===== src/rtl/mch_pkg.sv =====
// Shared Manchester codec definitions: FSM encodings, error codes, default frame width.
package mch_pkg;
  localparam int MCH_DATA_W = 16;

  typedef enum logic [1:0] {
    MCH_RECOVER = 2'd0,
    MCH_IDLE    = 2'd1,
    MCH_RUN     = 2'd2
  } mch_state_e;

  localparam logic [1:0] MCH_ERR_SHORT = 2'd1;
  localparam logic [1:0] MCH_ERR_OVR   = 2'd2;
  localparam logic [1:0] MCH_ERR_PAR   = 2'd3;
endpackage


===== src/rtl/mch_rx_sync.sv =====
// 2-FF synchronizer for rxsd with registered level and rise/fall pulses (3 clocks pin-to-pulse).
module mch_rx_sync (
  input  logic clk,
  input  logic rst,
  input  logic rxsd,
  output logic lvl,
  output logic rise,
  output logic fall
);
  logic s1, s2;

  always_ff @(posedge clk) begin
    if (rst) begin
      s1   <= 1'b0;
      s2   <= 1'b0;
      lvl  <= 1'b0;
      rise <= 1'b0;
      fall <= 1'b0;
    end else begin
      s1   <= rxsd;
      s2   <= s1;
      lvl  <= s2;
      rise <= s2 & ~lvl;
      fall <= ~s2 & lvl;
    end
  end
endmodule


===== src/rtl/mch_rx_decoder.sv =====
// Manchester frame receiver: mid-bit edge windowing, framing checks, one-cycle valid/err strobes.
// Optional even parity bit after the data word when MCH_RX_PARITY_EN is defined.
module mch_rx_decoder
  import mch_pkg::*;
#(
  parameter int BIT_CLKS = 100,
  parameter int DATA_W   = MCH_DATA_W
) (
  input  logic              clk,
  input  logic              rst,
  input  logic              rxsd,
  output logic [DATA_W-1:0] rx_data,
  output logic              rx_valid,
  output logic              rx_err,
  output logic [1:0]        err_code,
  output logic              busy
);
`ifdef MCH_RX_PARITY_EN
  localparam int FRAME_BITS = DATA_W + 1;
`else
  localparam int FRAME_BITS = DATA_W;
`endif
  localparam int CW = $clog2(2*BIT_CLKS+1);
  localparam int NW = $clog2(FRAME_BITS+1);
  localparam logic [CW-1:0] WIN_LO = CW'(3*BIT_CLKS/4);
  localparam logic [CW-1:0] WIN_HI = CW'(5*BIT_CLKS/4);
  localparam logic [CW-1:0] WIN_TO = CW'(5*BIT_CLKS/4 + 1);
  localparam logic [CW-1:0] CMAX   = CW'(2*BIT_CLKS);
  localparam logic [NW-1:0] NFRAME = NW'(FRAME_BITS);

  mch_state_e          st;
  logic [CW-1:0]       cnt;
  logic [NW-1:0]       nbits;
  logic [FRAME_BITS-1:0] sh;
  logic                lvl, rise, fall;
  logic                mid_edge, par_ok;
  logic [DATA_W-1:0]   word;

  mch_rx_sync u_sync (
    .clk  (clk),
    .rst  (rst),
    .rxsd (rxsd),
    .lvl  (lvl),
    .rise (rise),
    .fall (fall)
  );

  // Edges before WIN_LO are bit-boundary transitions and carry no data.
  assign mid_edge = (rise | fall) && (cnt >= WIN_LO) && (cnt <= WIN_HI);

`ifdef MCH_RX_PARITY_EN
  assign par_ok = ~^sh;
  assign word   = sh[FRAME_BITS-1:1];
`else
  assign par_ok = 1'b1;
  assign word   = sh;
`endif

  always_ff @(posedge clk) begin
    if (rst) begin
      st       <= MCH_RECOVER;
      cnt      <= '0;
      nbits    <= '0;
      sh       <= '0;
      rx_data  <= '0;
      rx_valid <= 1'b0;
      rx_err   <= 1'b0;
      err_code <= '0;
      busy     <= 1'b0;
    end else begin
      rx_valid <= 1'b0;
      rx_err   <= 1'b0;
      case (st)
        MCH_RECOVER: begin
          if (lvl)              cnt <= '0;
          else if (cnt == CMAX) st  <= MCH_IDLE;
          else                  cnt <= cnt + 1'b1;
        end
        MCH_IDLE: begin
          if (rise) begin
            cnt   <= '0;
            nbits <= '0;
            busy  <= 1'b1;
            st    <= MCH_RUN;
          end
        end
        MCH_RUN: begin
          if (cnt != CMAX) cnt <= cnt + 1'b1;
          if (mid_edge) begin
            cnt <= '0;
            if (nbits == NFRAME) begin
              rx_err   <= 1'b1;
              err_code <= MCH_ERR_OVR;
              busy     <= 1'b0;
              st       <= MCH_RECOVER;
            end else begin
              sh    <= {sh[FRAME_BITS-2:0], rise};
              nbits <= nbits + 1'b1;
            end
          end else if (cnt == WIN_TO) begin
            // No mid-bit edge inside the window: the frame has ended.
            cnt  <= '0;
            busy <= 1'b0;
            if (nbits == NFRAME && !lvl && par_ok) begin
              rx_valid <= 1'b1;
              rx_data  <= word;
              st       <= MCH_IDLE;
            end else begin
              rx_err   <= 1'b1;
              err_code <= (nbits != NFRAME || lvl) ? MCH_ERR_SHORT : MCH_ERR_PAR;
              st       <= MCH_RECOVER;
            end
          end
        end
        default: st <= MCH_RECOVER;
      endcase
    end
  end
endmodule


===== config.mk =====
export PLATFORM = asap7
export DESIGN_NAME = mch_rx_decoder
export DESIGN_NICKNAME = d
export VERILOG_FILES = /design/src/rtl/mch_pkg.sv /design/src/rtl/mch_rx_sync.sv /design/src/rtl/mch_rx_decoder.sv
export SDC_FILE = /design/constraint.sdc
export NUM_CORES = 1
export LEC_CHECK = 0
export ABC_AREA = 1
export BUFFER_PORTS_ARGS = -buffer_cell BUFx4_ASAP7_75t_R
export CORE_UTILIZATION = 35
export CORNER = BC
export DETAILED_ROUTE_END_ITERATION = 10
export GPL_TIMING_DRIVEN = 0
export PLACE_DENSITY_LB_ADDON = 0.05
export REMOVE_ABC_BUFFERS = 1
export SYNTH_ARGS = -nofsm -noshare
export SYNTH_HDL_FRONTEND = slang
export SYNTH_SLANG_ARGS = --single-unit

===== constraint.sdc =====
# times in ps, capacitances in fF
create_clock -name clk -period 330 [get_ports clk]
set_input_delay 66 -clock clk [delete_from_list [all_inputs] [get_ports clk]]
set_output_delay 66 -clock clk [all_outputs]
set_load 2 [all_outputs]

==> reports/metrics.sh, run 1 <==
STATUS='complete, no violations'
SYNTHESIS.AREA_SQ_UM=44.6
CLOCK_SINKS=57
LARGEST_NET_DEGREE_AT_THE_START_OF_GLOBAL_ROUTING=34
FF2FF_PATH_DEPTH=8
CLOCK_LATENCY_PS=45
CRIT_BUF_INV=1
FINAL_LAYOUT_SIZE_SUFFIX_GT1_FRAC=0.237
DETAILROUTE.VIA_COUNT=2608
POST_DRT_VIA_CELL_RATIO=5.76
DRV_SLEW=0
DRTITER0DRC=35
CLOCK_GROUP_SHARE_OF_TOTAL_POWER=0.397
COMB_POWER_SHARE=0.110
FINALHOLDVIOLCOUNT=0
SYN_INST=349
SYNTHTOPCELLSBYCOUNT='INVx1 (61), DFFHQNx1 (57), AOI21x1 (55)'
FINAL.SETUP.TNS_PS=0
CP.DEPTH=8
GLOBAL_ROUTE.USAGE.M4=0.0179
START_UTIL=0.358
DRT_DRC_VIOLATIONS_LEFT=0
TIMING.CRITICAL_PATH.ARRIVAL_PS=300
ANTENNA_CELLS=0
CLOCK-SKEW-FINAL_PS=2.40
CLKTRANSATPATHREGS_PS=15
DIE_AREA_SQ_UM=176
NETLIST-CELL-TYPE-COUNT=26
FP.DIEW_UM=13.3
VIAS_IN_THE_FIRST_GLOBAL_ROUTE=2542
ROUTEDWLPERCELL_UM=1.50
DRT-TOTAL-WL_UM=680
TOTAL_SWITCHING_POWER_uW=146
GRT-OVFL-TOTAL=0
PLACEMENT_ROWS=41
CTS.PATH.MAX_BUFFERS=2
MAXIMUM_FANOUT_COUNT_ALONG_THE_CRITICAL_PATH=32
SHARE_OF_THE_YOSYS_CHIP_AREA_BELONGING_TO_REGISTERS=0.373
SYNTH-ASYNC-RESET-RATIO=0
CTS_MADE_BUFFERS=9
GRT_BUSIEST_LAYER='M2'
AREA.GROWTH.SYNTH_TO_FINAL_PCT=11.0
WORST_CASE_HEADROOM_TO_THE_MAX_SLEW_LIMIT=0.259
NUM_IO_PINS=24
LAYOUT_WORST_PATH_CYCLE_SHARE=0.813
CTS_SETUP_BUFFERS=0
CTS_ROOT_BUF='BUFx4'
RSZ0062_AT_GRT='false'
NETSWITCHINGFRACTION=0.260
DETAILED_PLACE_HPWL_UM=471
SYNTH_TOP_FLOP_CELL='DFFHQNx1'
CORE_AREA_SQ_UM=124
TRITONCTS='built'
P_INT_uW=414
YOSYSWARNINGCOUNT=1
FINALNETCOUNT=370
SLOWEST_STAGE='DFFHQNx1'
CP.REQUIRED_PS=362
TIMING.FINAL.CRIT_PERIOD_PS=268
NUMPLACEDINSTANCES=438
POWER_DENSITY_mW_PER_MM2=11300
TIMING.CRITICAL_PATH.TO_TYPE='register'
CRIT_PATH_START_KIND='register'
POST_SYNTH_MAIN_AREA_CONTRIBUTORS='DFFHQNx1 (37%), AOI21x1 (14%), OAI21x1 (9.4%), INVx1 (6.0%), NOR2x1 (5.9%)'
PLACE.GP.CONGESTION=0.511
GLOBALROUTEM3UTIL=0.0924
HP-CLASS='reg2reg'
LAYOUTNONFILLERINSTCOUNT=453
SEQUENTIALPOWERSHARE=0.493
CRITICAL_PATH.MOST_COMMON_CELL='OAI21x1'
WORST_SLEW_PIN_SLEW_PS=237
CTS_HTREE_LEVELS=3
VDD_DROP_MAX_mV=4.13
PLACEMENT.IO_BUFFERS=23
DRT_PASS1_ITERATIONS=2
YS_SEQ_ELEMENTS=57
SYNTH.MOST_COMMON_CELL='INVx1'
DRT_ANTENNA_NET_COUNT=0
SETUP_VIOL=0
SYNTH_LARGEST_AREA_CELL='DFFHQNx1'
POWER.LEAKAGE_uW=0.0293
MAX_CAP_VIOLATIONS=0
MIN_DELAY_PATH_DEPTH=1
AVGSYNTHCELLAREA_SQ_UM=0.128
USE_M2=0.123
GROUTE.USAGE.OVERALL=0.0514
SYNTH.TOP_CELL.AREA_SHARE=0.373
CRITPATHKIND='reg2reg'
TIMING.FMAX_MHz=3730
CRIT_PATH_MAX_INCR_DELAY_PS=64
GRT_FIRST_PASS_WIRELENGTH_UM=1180
CRIT_PATH_MAX_DELAY_FAMILY='simple AND/OR/NAND/NOR gates'
CP_CELL_SEQUENCE='NOR2x2 > NAND2x2 > OAI21x1 > OAI21x1 > INVx2 > NAND2x2 > OAI21x1 > AOI21x1'
DIE_Y_UM=13.3
==> cells in the final DEF (no fill, tap or decap), types with 2 or more instances in the layout <==
master / n
DFFHQNx1: 57
BUFx4f: 2
NAND2x1: 22
INVx3: 2
BUFx4: 32
OR4x1: 2
NAND2x2: 5
NOR3x1: 5
NOR2x1: 30
OAI21x1: 36
NAND3x1: 6
INVx2: 4
OA21x2: 18
AND3x1: 8
XOR2x2: 6
NOR2x2: 8
AOI21x1: 55
BUFx12: 2
AND2x2: 5
INVx1: 61
==> worst reg2reg max path: cells and delay by family, from the launching register on <==
kind / cells / stage delay (ps)
AOI/OAI and AO/OA: 4 / 91
and+or+nand+nor: 3 / 85
DFF: 1 / 64
buffers and inverters: 1 / 16
==> sequential cells by signal, indices dropped and copies added, names as in the netlist <==
| register | cells |
|---|---|
| busy | 1 |
| cnt | 8 |
| err_code | 2 |
| nbits | 5 |
| rx_data | 16 |
| rx_err | 1 |
| rx_valid | 1 |
| sh | 16 |
| st | 2 |
| u_sync.fall | 1 |
| u_sync.lvl | 1 |
| u_sync.rise | 1 |
| u_sync.s1 | 1 |
| u_sync.s2 | 1 |
==> routing by layer <==
metal  vias up  wire [um]
M5           0         15
M1        1136          -
M6           0          0
M4          17         29
M7           -          0
M2        1404        326
M3          51        307
==> stage by stage <==
| stage | instance area (sq um) | util | setup slack (ps) | hold WS (ps) | total power, uW |
|---|---|---|---|---|---|
| finish | 49.5 | 0.398 | 61.6 | 33.6 | 560 |
| global route | 49.5 | 0.398 | 49.2 | 34.5 | 578 |
| CTS | 49.4 | 0.397 | 8.90 | 33.7 | 567 |
| detailed placement | 47.6 | 0.383 | 16.5 | 33.3 | 347 |
| global placement | 47.6 | 0.383 | 16.0 | 33.1 | 348 |
| floorplan | 42.9 | - | 52.0 | 32.4 | 336 |
==> final cells by class <==
class	count	area (sq um)
Tap cell	82	2.39
Clock inverter	1	0.0729
Clock buffer	14	1.69
Fill cell	610	74.9
Inverter	68	3.16
Multi-Input combinational cell	208	23.2
Timing Repair Buffer	23	2.35
Sequential cell	57	16.6
==> power groups by stage <==
stage	Combinational, uW	Clock [uW]	Sequential [uW]
floorplan	51.9	0	284
global placement	62.7	0	285
detailed placement	62.4	0	285
CTS	62.6	228	276
global route	65.3	237	276
finish	61.8	222	276
==> timing repair <==
item	in CTS	in global routing
gates resized for setup	0	1
setup endpoints to repair	0	14
hold buffers	0	0
==> cell families (layout without fill, tap and decap cells) <==
kind of cell	Yosys count	count (layout)	synth area share
buffers and inverters	84	106	0.109
and+or+nand+nor	92	92	0.216
DFF	57	57	0.373
xor gates and xnor gates	6	6	0.0216
AOI/OAI and AO/OA	110	110	0.281
==> final timing paths <==
kind	startpoint	endpoint	slack, ps
setup / recovery	cnt[1]	rx_data[14]	62
hold / removal	u_sync.s1	u_sync.s2	34
setup reg to reg	cnt[1]	rx_data[14]	62
hold reg to reg	u_sync.s1	u_sync.s2	34
No activity file was read; power rests on OpenSTA's default activity.
==> run 2, diff against run 1 <==
- ABC_AREA: 1 -> 0
- clock period: 330 -> 230 ps (I/O delays scaled with it)
==> run 2 against run 1 <==
  * Count of clock-buffer cells in the layout rose by 1
  * Highest routed layer unchanged
  * Clock skew rose by 0.99 ps
  * Sequential share of layout area rose by 3.4 points
  * First-iteration DRC count rose by 110%
  * Clock power rose by 75%
  * Combinational power fell by 69%
  * Power rose by 40%
  * Largest power group is now the clock network
==> reports/metrics.sh, run 2 <==
DRT_ANTENNA_NET_COUNT=0  # unchanged
ANTENNA_CELLS=0  # unchanged
NUM_IO_PINS=24  # unchanged
CTS_HTREE_LEVELS=3  # unchanged
AVGSYNTHCELLAREA_SQ_UM=0.126  # -1.1%
CLOCK_LATENCY_PS=45  # about the same
LAYOUT_WORST_PATH_CYCLE_SHARE=0.980  # +0.166
WORST_CASE_HEADROOM_TO_THE_MAX_SLEW_LIMIT=0.316  # +0.0575
DRV_SLEW=0  # unchanged
SYNTH-ASYNC-RESET-RATIO=0  # unchanged
CTS_ROOT_BUF='BUFx2'
SYNTH.TOP_CELL.AREA_SHARE=0.431  # +0.0586
SLOWEST_STAGE='DFFHQNx2'
WORST_SLEW_PIN_SLEW_PS=219  # -18.4 ps
TIMING.CRITICAL_PATH.TO_TYPE='register'
GROUTE.USAGE.OVERALL=0.0567  # +0.00539
MAX_CAP_VIOLATIONS=0  # unchanged
TIMING.FINAL.CRIT_PERIOD_PS=225  # -43.0 ps
ROUTEDLENGTHM2_UM=306  # -6.1%
DIE_Y_UM=12.5  # -6.0%
TIMING.CRITICAL_PATH.ARRIVAL_PS=269  # -31 ps
TRITONCTS='built'
TIMING.HOLD.WS_PS=15.5  # -18.0 ps
CRITPATHKIND='reg2reg'
LAYOUT_COMMON_CELLS='DFFHQNx1 (54), INVx1 (48), NAND2x1 (40)'
START_UTIL=0.360  # +0.00177
POST-ROUTE-UTIL=0.421  # +0.0237
RSZ0062_AT_GRT='false'
DETAILROUTE.VIA_COUNT=2581  # -1.0%
POWER.LEAKAGE_uW=0.0318  # +8.5%
DRT_DRC_VIOLATIONS_LEFT=0  # unchanged
GRT_FIRST_PASS_WIRELENGTH_UM=1110  # -5.2%
CTS.PATH.MAX_BUFFERS=2  # unchanged
DRT_PASS1_ITERATIONS=3  # +1
CORE_AREA_SQ_UM=107  # -14%
FP.DIEW_UM=12.5  # -6.0%
SYNTH_TOP_FLOP_CELL='DFFHQNx1'
POST_DRT_VIA_CELL_RATIO=6.30  # +9.3%
FINAL.FILL_COUNT=534  # -12%
CLOCK_SINKS=57  # unchanged
DETAILED_PLACE_HPWL_UM=448  # -4.9%
SYNTH_LARGEST_AREA_CELL='DFFHQNx1'
CTS_MADE_BUFFERS=9  # unchanged
SETUP_VIOL=0  # unchanged
STATUS='complete, no violations'
VIAS_IN_THE_FIRST_GLOBAL_ROUTE=2443  # -3.9%
FINALNETCOUNT=332  # -10%
VDD_DROP_MAX_mV=5.23  # +27%
SYNTHESIS.AREA_SQ_UM=38.5  # -14%
CP_CELL_SEQUENCE='OR3x1 > OR4x1 > OA211x2 > OR3x2 > AND2x2 > AO32x1'
DRTITER0DRC=74  # +110%
NUMPLACEDINSTANCES=388  # -11%
DRT-TOTAL-WL_UM=680  # unchanged
AREA.GROWTH.SYNTH_TO_FINAL_PCT=17.0
MAXIMUM_FANOUT_COUNT_ALONG_THE_CRITICAL_PATH=12  # -63%
YS_SEQ_ELEMENTS=57  # unchanged
CLKTRANSATPATHREGS_PS=24  # +9 ps
DIE_AREA_SQ_UM=156  # -12%
PLACE.GP.CONGESTION=0.494  # -3.4%
FINAL_COMMON_CELL='DFFHQNx1'
FINALHOLDVIOLCOUNT=0  # unchanged
ROUTEDWLPERCELL_UM=1.66  # +10%
DR_WL_M4_UM=32  # +10%
SYNTHTOPCELLSBYCOUNT='DFFHQNx1 (57), INVx1 (48), NAND2x1 (40)'
CLOCK-SKEW-FINAL_PS=3.39  # +0.989 ps
POWER_DENSITY_mW_PER_MM2=17400  # +54%
SYNTH.MOST_COMMON_CELL='DFFHQNx1'
CRIT_PATH_MAX_INCR_DELAY_PS=52  # -12 ps
HP-CLASS='in2reg'
POST_SYNTH_MAIN_AREA_CONTRIBUTORS='DFFHQNx1 (43%), OA211x2 (11%), NAND2x1 (9.1%), INVx1 (5.5%), AND3x1 (3.4%)'
TIMING.FMAX_MHz=4440  # +19%
PLACEMENT_ROWS=38  # -7.3%
PLACEMENT.IO_BUFFERS=23  # unchanged
SHARE_OF_THE_YOSYS_CHIP_AREA_BELONGING_TO_REGISTERS=0.431  # +0.0586
LARGEST_NET_DEGREE_AT_THE_START_OF_GLOBAL_ROUTING=52  # +53%
SYN_INST=305  # -13%
NETLIST-CELL-TYPE-COUNT=27  # +3.8%
CTS_HOLD_BUF=0  # unchanged
FINAL_LAYOUT_SIZE_SUFFIX_GT1_FRAC=0.347  # +0.110
LAYOUTNONFILLERINSTCOUNT=410  # -9.5%
GRT-OVFL-TOTAL=0  # unchanged
DR_WL_M3_UM=320  # +4.2%
LARGESTREGISTERS='rx_data (16), sh (16), cnt (8)'
YOSYSWARNINGCOUNT=1  # unchanged
CP.REQUIRED_PS=274  # -88 ps
CRIT_PATH_START_KIND='register'
-- run 2: cell count changes after synthesis, sizes merged, moves of 9 or more --
cell,change
AOI21,-50
AO21,+10
OR3,+12
INV,-20
NAND2,+14
AND2,+9
OA211,+36
NOR2,-30
OAI21,-33
OA21,-9
-- run 2: where the power goes --
part | internal (uW) | switching (uW) | leakage (uW)
combinational | 7.30 | 11.7 | 0.0204
sequential | 374 | 3.27 | 0.00952
clock | 239 | 150 | 0.00190
total | 620 | 164 | 0.0318
-- run 2: per-layer routing --
metal | global-route usage | vias up | part of all wire
M4 | 0.0186 | 22 | 0.047
M6 | 0 | 0 | 0
M2 | 0.128 | 1393 | 0.45
M5 | 0.0260 | 0 | 0.031
M1 | - | 1093 | -
M3 | 0.107 | 73 | 0.47
M7 | 0 | - | 0
-- run 2: stage by stage --
stage               power [uW]  worst slack, ps  TNS [ps]  cell area [sq um]
floorplan                  405            -21.3      -341               37.2
global placement           410            -47.7     -1208               41.7
detailed placement         410            -45.5     -1120               41.7
CTS                        788             4.16         0               44.8
global route               803            0.335         0               45.1
finish                     784             4.62         0               45.1
-- run 2: cell type report --
class / count / area (sq um) / area share
flip-flops and latches: 57 / 16.7 / 0.370
well taps: 76 / 2.22 / 0.0492
multi-input cells: 184 / 18.9 / 0.419
clock buffers: 15 / 2.14 / 0.0476
inverters: 48 / 2.10 / 0.0466
clock inverters: 1 / 0.0729 / 0.00162
repair buffers: 29 / 2.99 / 0.0663
-- run 2: repair_timing --
action | 4_1_cts | 5_1_grt
pin swaps | 1 | 1
setup buffers | 3 | 3
resized for setup | 7 | 2
setup endpoints to repair | 43 | 7
-- run 2: final timing paths --
path | startpoint | end | slack (ps) | cells past startpoint
worst min-delay path | rxsd | u_sync.s1 | 16 | 2
worst max register to register | cnt[5] | cnt[1] | 5 | 6
worst min register to register | u_sync.s1 | u_sync.s2 | 32 | 1
worst max-delay path | cnt[5] | cnt[1] | 5 | 6
-- run 2: worst max-delay path: cells and delay by family (launching register included) --
kind | cells | cell delay (ps)
AOI/OAI and AO/OA | 2 | 52
DFF | 1 | 52
and+or+nand+nor | 4 | 118
-- run 2: cell families after synthesis --
kind of cell / share of synthesized area
AND/OR/NAND/NOR: 0.256
AO/OA/AOI/OAI: 0.219
buffers and inverters: 0.0893
flip-flops: 0.431
XOR/XNOR: 0.00416
==> run 3, diff against run 2 <==
- CORE_MARGIN: not set -> 1.2
- CTS_BUF_LIST: not set -> BUFx8_ASAP7_75t_R
==> run 3 against run 2 <==
  * Critical path depth stayed put
  * Final cell count fell by 0.24%
  * Maximum frequency rose by 0.93%
  * Via count rose by 0.58%
  * First-iteration DRC count is 34% higher
==> reports/metrics.sh, run 3 (synthesis results as in run 2) <==
FP.DIEW_UM=12.9  # +3.2%
DR_WL_M3_UM=314  # -1.9%
REGTOREGENDPOINT='nbits[2]'
POWER_DENSITY_mW_PER_MM2=17100  # -1.5%
CTS.PATH.MAX_BUFFERS=2  # unchanged
MULTI_INPUT_COMB_AREA_SQ_UM=18.8  # -0.46%
PLACEMENT_ROWS=38  # unchanged
CTS_MADE_BUFFERS=9  # unchanged
SEQUENTIAL_CELL_AREA_SQ_UM=16.7  # unchanged
CRITPATHKIND='reg2reg'
CLKTRANSATPATHREGS_PS=10  # -14 ps
CRIT-REG2REG-LAUNCH='cnt[5]'
FINALHOLDVIOLCOUNT=0  # unchanged
PLACE.GP.CONGESTION=0.489  # -1.1%
DETAILROUTE.VIA_COUNT=2596  # +0.58%
CLOCK_LATENCY_PS=39  # -6 ps
FINALNETCOUNT=332  # unchanged
START_UTIL=0.360  # unchanged
CTS_HTREE_LEVELS=3  # unchanged
DRT_ANTENNA_NET_COUNT=0  # unchanged
DRV_SLEW=0  # unchanged
DRT_DRC_VIOLATIONS_LEFT=0  # unchanged
TIMING.FMAX_MHz=4480  # +0.93%
LARGESTREGISTERS='rx_data (16), sh (16), cnt (8)'
WORST_CASE_HEADROOM_TO_THE_MAX_SLEW_LIMIT=0.306  # -0.0101
CRIT_END='nbits[2]'
DRT-TOTAL-WL_UM=673  # -1.0%
STATUS='complete, no violations'
TIMING.CRITICAL_PATH.ARRIVAL_PS=253  # -16 ps
TRITONCTS='built'
POST_DRT_VIA_CELL_RATIO=6.35  # +0.83%
DETAILED_PLACE_HPWL_UM=454  # +1.3%
LAYOUT_COMMON_CELLS='DFFHQNx1 (54), INVx1 (49), NAND2x1 (40)'
GROUTE.USAGE.OVERALL=0.0513  # -0.00546
CRIT_PATH_START_KIND='register'
AREA.GROWTH.SYNTH_TO_FINAL_PCT=16.4
RSZ0062_AT_GRT='false'
WORST_SLEW_PIN_SLEW_PS=222  # +3.23 ps
DR_WL_M4_UM=37  # +16%
DRTITER0DRC=99  # +34%
CP.REQUIRED_PS=260  # -14 ps
DIE_Y_UM=12.9  # +3.2%
GRT-OVFL-TOTAL=0  # unchanged
CLOCK-SKEW-FINAL_PS=2.12  # -1.27 ps
ROUTEDWLPERCELL_UM=1.65  # -0.79%
DIE_AREA_SQ_UM=166  # +6.5%
POST-ROUTE-UTIL=0.419  # -0.00218
PLACEMENT.IO_BUFFERS=23  # unchanged
FINAL.FILL_COUNT=559  # +4.7%
ANTENNA_CELLS=0  # unchanged
CLOCK_SINKS=57  # unchanged
MAXIMUM_FANOUT_COUNT_ALONG_THE_CRITICAL_PATH=8  # -4
CORE_AREA_SQ_UM=107  # unchanged
FINAL_LAYOUT_SIZE_SUFFIX_GT1_FRAC=0.336  # -0.0110
FF2FF_PATH_DEPTH=6  # unchanged
FINAL_COMMON_CELL='DFFHQNx1'
CTS_ROOT_BUF='BUFx8'
TIMING.FINAL.CRIT_PERIOD_PS=223  # -2.07 ps
GRT_FIRST_PASS_WIRELENGTH_UM=1100  # -0.90%
LARGEST_NET_DEGREE_AT_THE_START_OF_GLOBAL_ROUTING=52  # unchanged
LAYOUT_WORST_PATH_CYCLE_SHARE=0.971  # -0.00899
CRITICAL_PATH.STARTPOINT='cnt[5]'
NUM_IO_PINS=24  # unchanged
R2R_SETUP_SLACK_PS=7  # +2 ps
VIAS_IN_THE_FIRST_GLOBAL_ROUTE=2419  # -0.98%
TIMING.CRITICAL_PATH.TO_TYPE='register'
HP-CLASS='in2reg'
VDD_DROP_MAX_mV=4.41  # -16%
MAX_CAP_VIOLATIONS=0  # unchanged
ROUTEDLENGTHM2_UM=304  # -0.65%
POWER.LEAKAGE_uW=0.0316  # -0.56%
DESIGN_POWER_TOTAL_uW=768  # -2.0%
SETUP_VIOL=0  # unchanged
DRT_PASS1_ITERATIONS=3  # unchanged
FINAL.SETUP.TNS_PS=0  # unchanged
## run 3: cell type report
| class | instances | share of cell area |
|---|---|---|
| Clock buffer | 11 | 0.0429 |
| Clock inverter | 4 | 0.00520 |
| Inverter | 48 | 0.0468 |
| Multi-Input combinational cell | 185 | 0.419 |
| Sequential cell | 57 | 0.372 |
| Tap cell | 76 | 0.0494 |
| Timing Repair Buffer | 28 | 0.0647 |
## run 3: what timing repair did
item | in CTS | in global routing
setup buffers | 2 | 3
endpoints found under the setup margin | 42 | 13
cloned | 0 | 1
pin swaps | 1 | 1
hold buffers | 0 | 0
resized for setup | 5 | 3
## run 3: critical path: stages (launching register included)
cell and delay, ps:
DFFHQNx2 53, AND3x1 19, OR4x1 28, OR3x1 32
OR5x1 37, XOR2x2 25, AND3x1 18
## run 3: worst min path at each step
stage / slack [ps] / startpoint / depth (start not counted) / end
after floorplan: 32 / u_sync.s1 / 1 / u_sync.s2
after global placement: 33 / u_sync.s1 / 1 / u_sync.s2
after detailed placement: 33 / u_sync.s1 / 1 / u_sync.s2
after CTS: 24 / rxsd / 2 / u_sync.s1
after global routing: 22 / rxsd / 2 / u_sync.s1
final: 25 / rxsd / 2 / u_sync.s1
## run 3: layer usage
metal,vias to the layer above,GRT usage,share of wire
M7,-,0,0
M2,1407,0.117,0.45
M3,76,0.0958,0.47
M6,0,0,0
M4,19,0.0175,0.055
M5,0,0.0215,0.025
M1,1094,-,-
## run 3: where the power goes
| part | switching (uW) | internal, uW | leakage (uW) |
|---|---|---|---|
| sequential | 3.56 | 378 | 0.00952 |
| combinational | 11.3 | 6.65 | 0.0203 |
| clock | 148 | 221 | 0.00180 |
## run 3: per-stage QoR
stage | setup WS [ps] | hold WS (ps) | cell area [sq um] | cells
6_report | 6.69 | 24.9 | 44.8 | 409
5_1_grt | 0.464 | 22.4 | 44.8 | 409
4_1_cts | 1.45 | 23.9 | 44.4 | 405
3_5_place_dp | -47.1 | 33.4 | 41.7 | 388
3_3_place_gp | -47.4 | 33.3 | 41.7 | 388
2_1_floorplan | -21.3 | 32.4 | 37.2 | 289
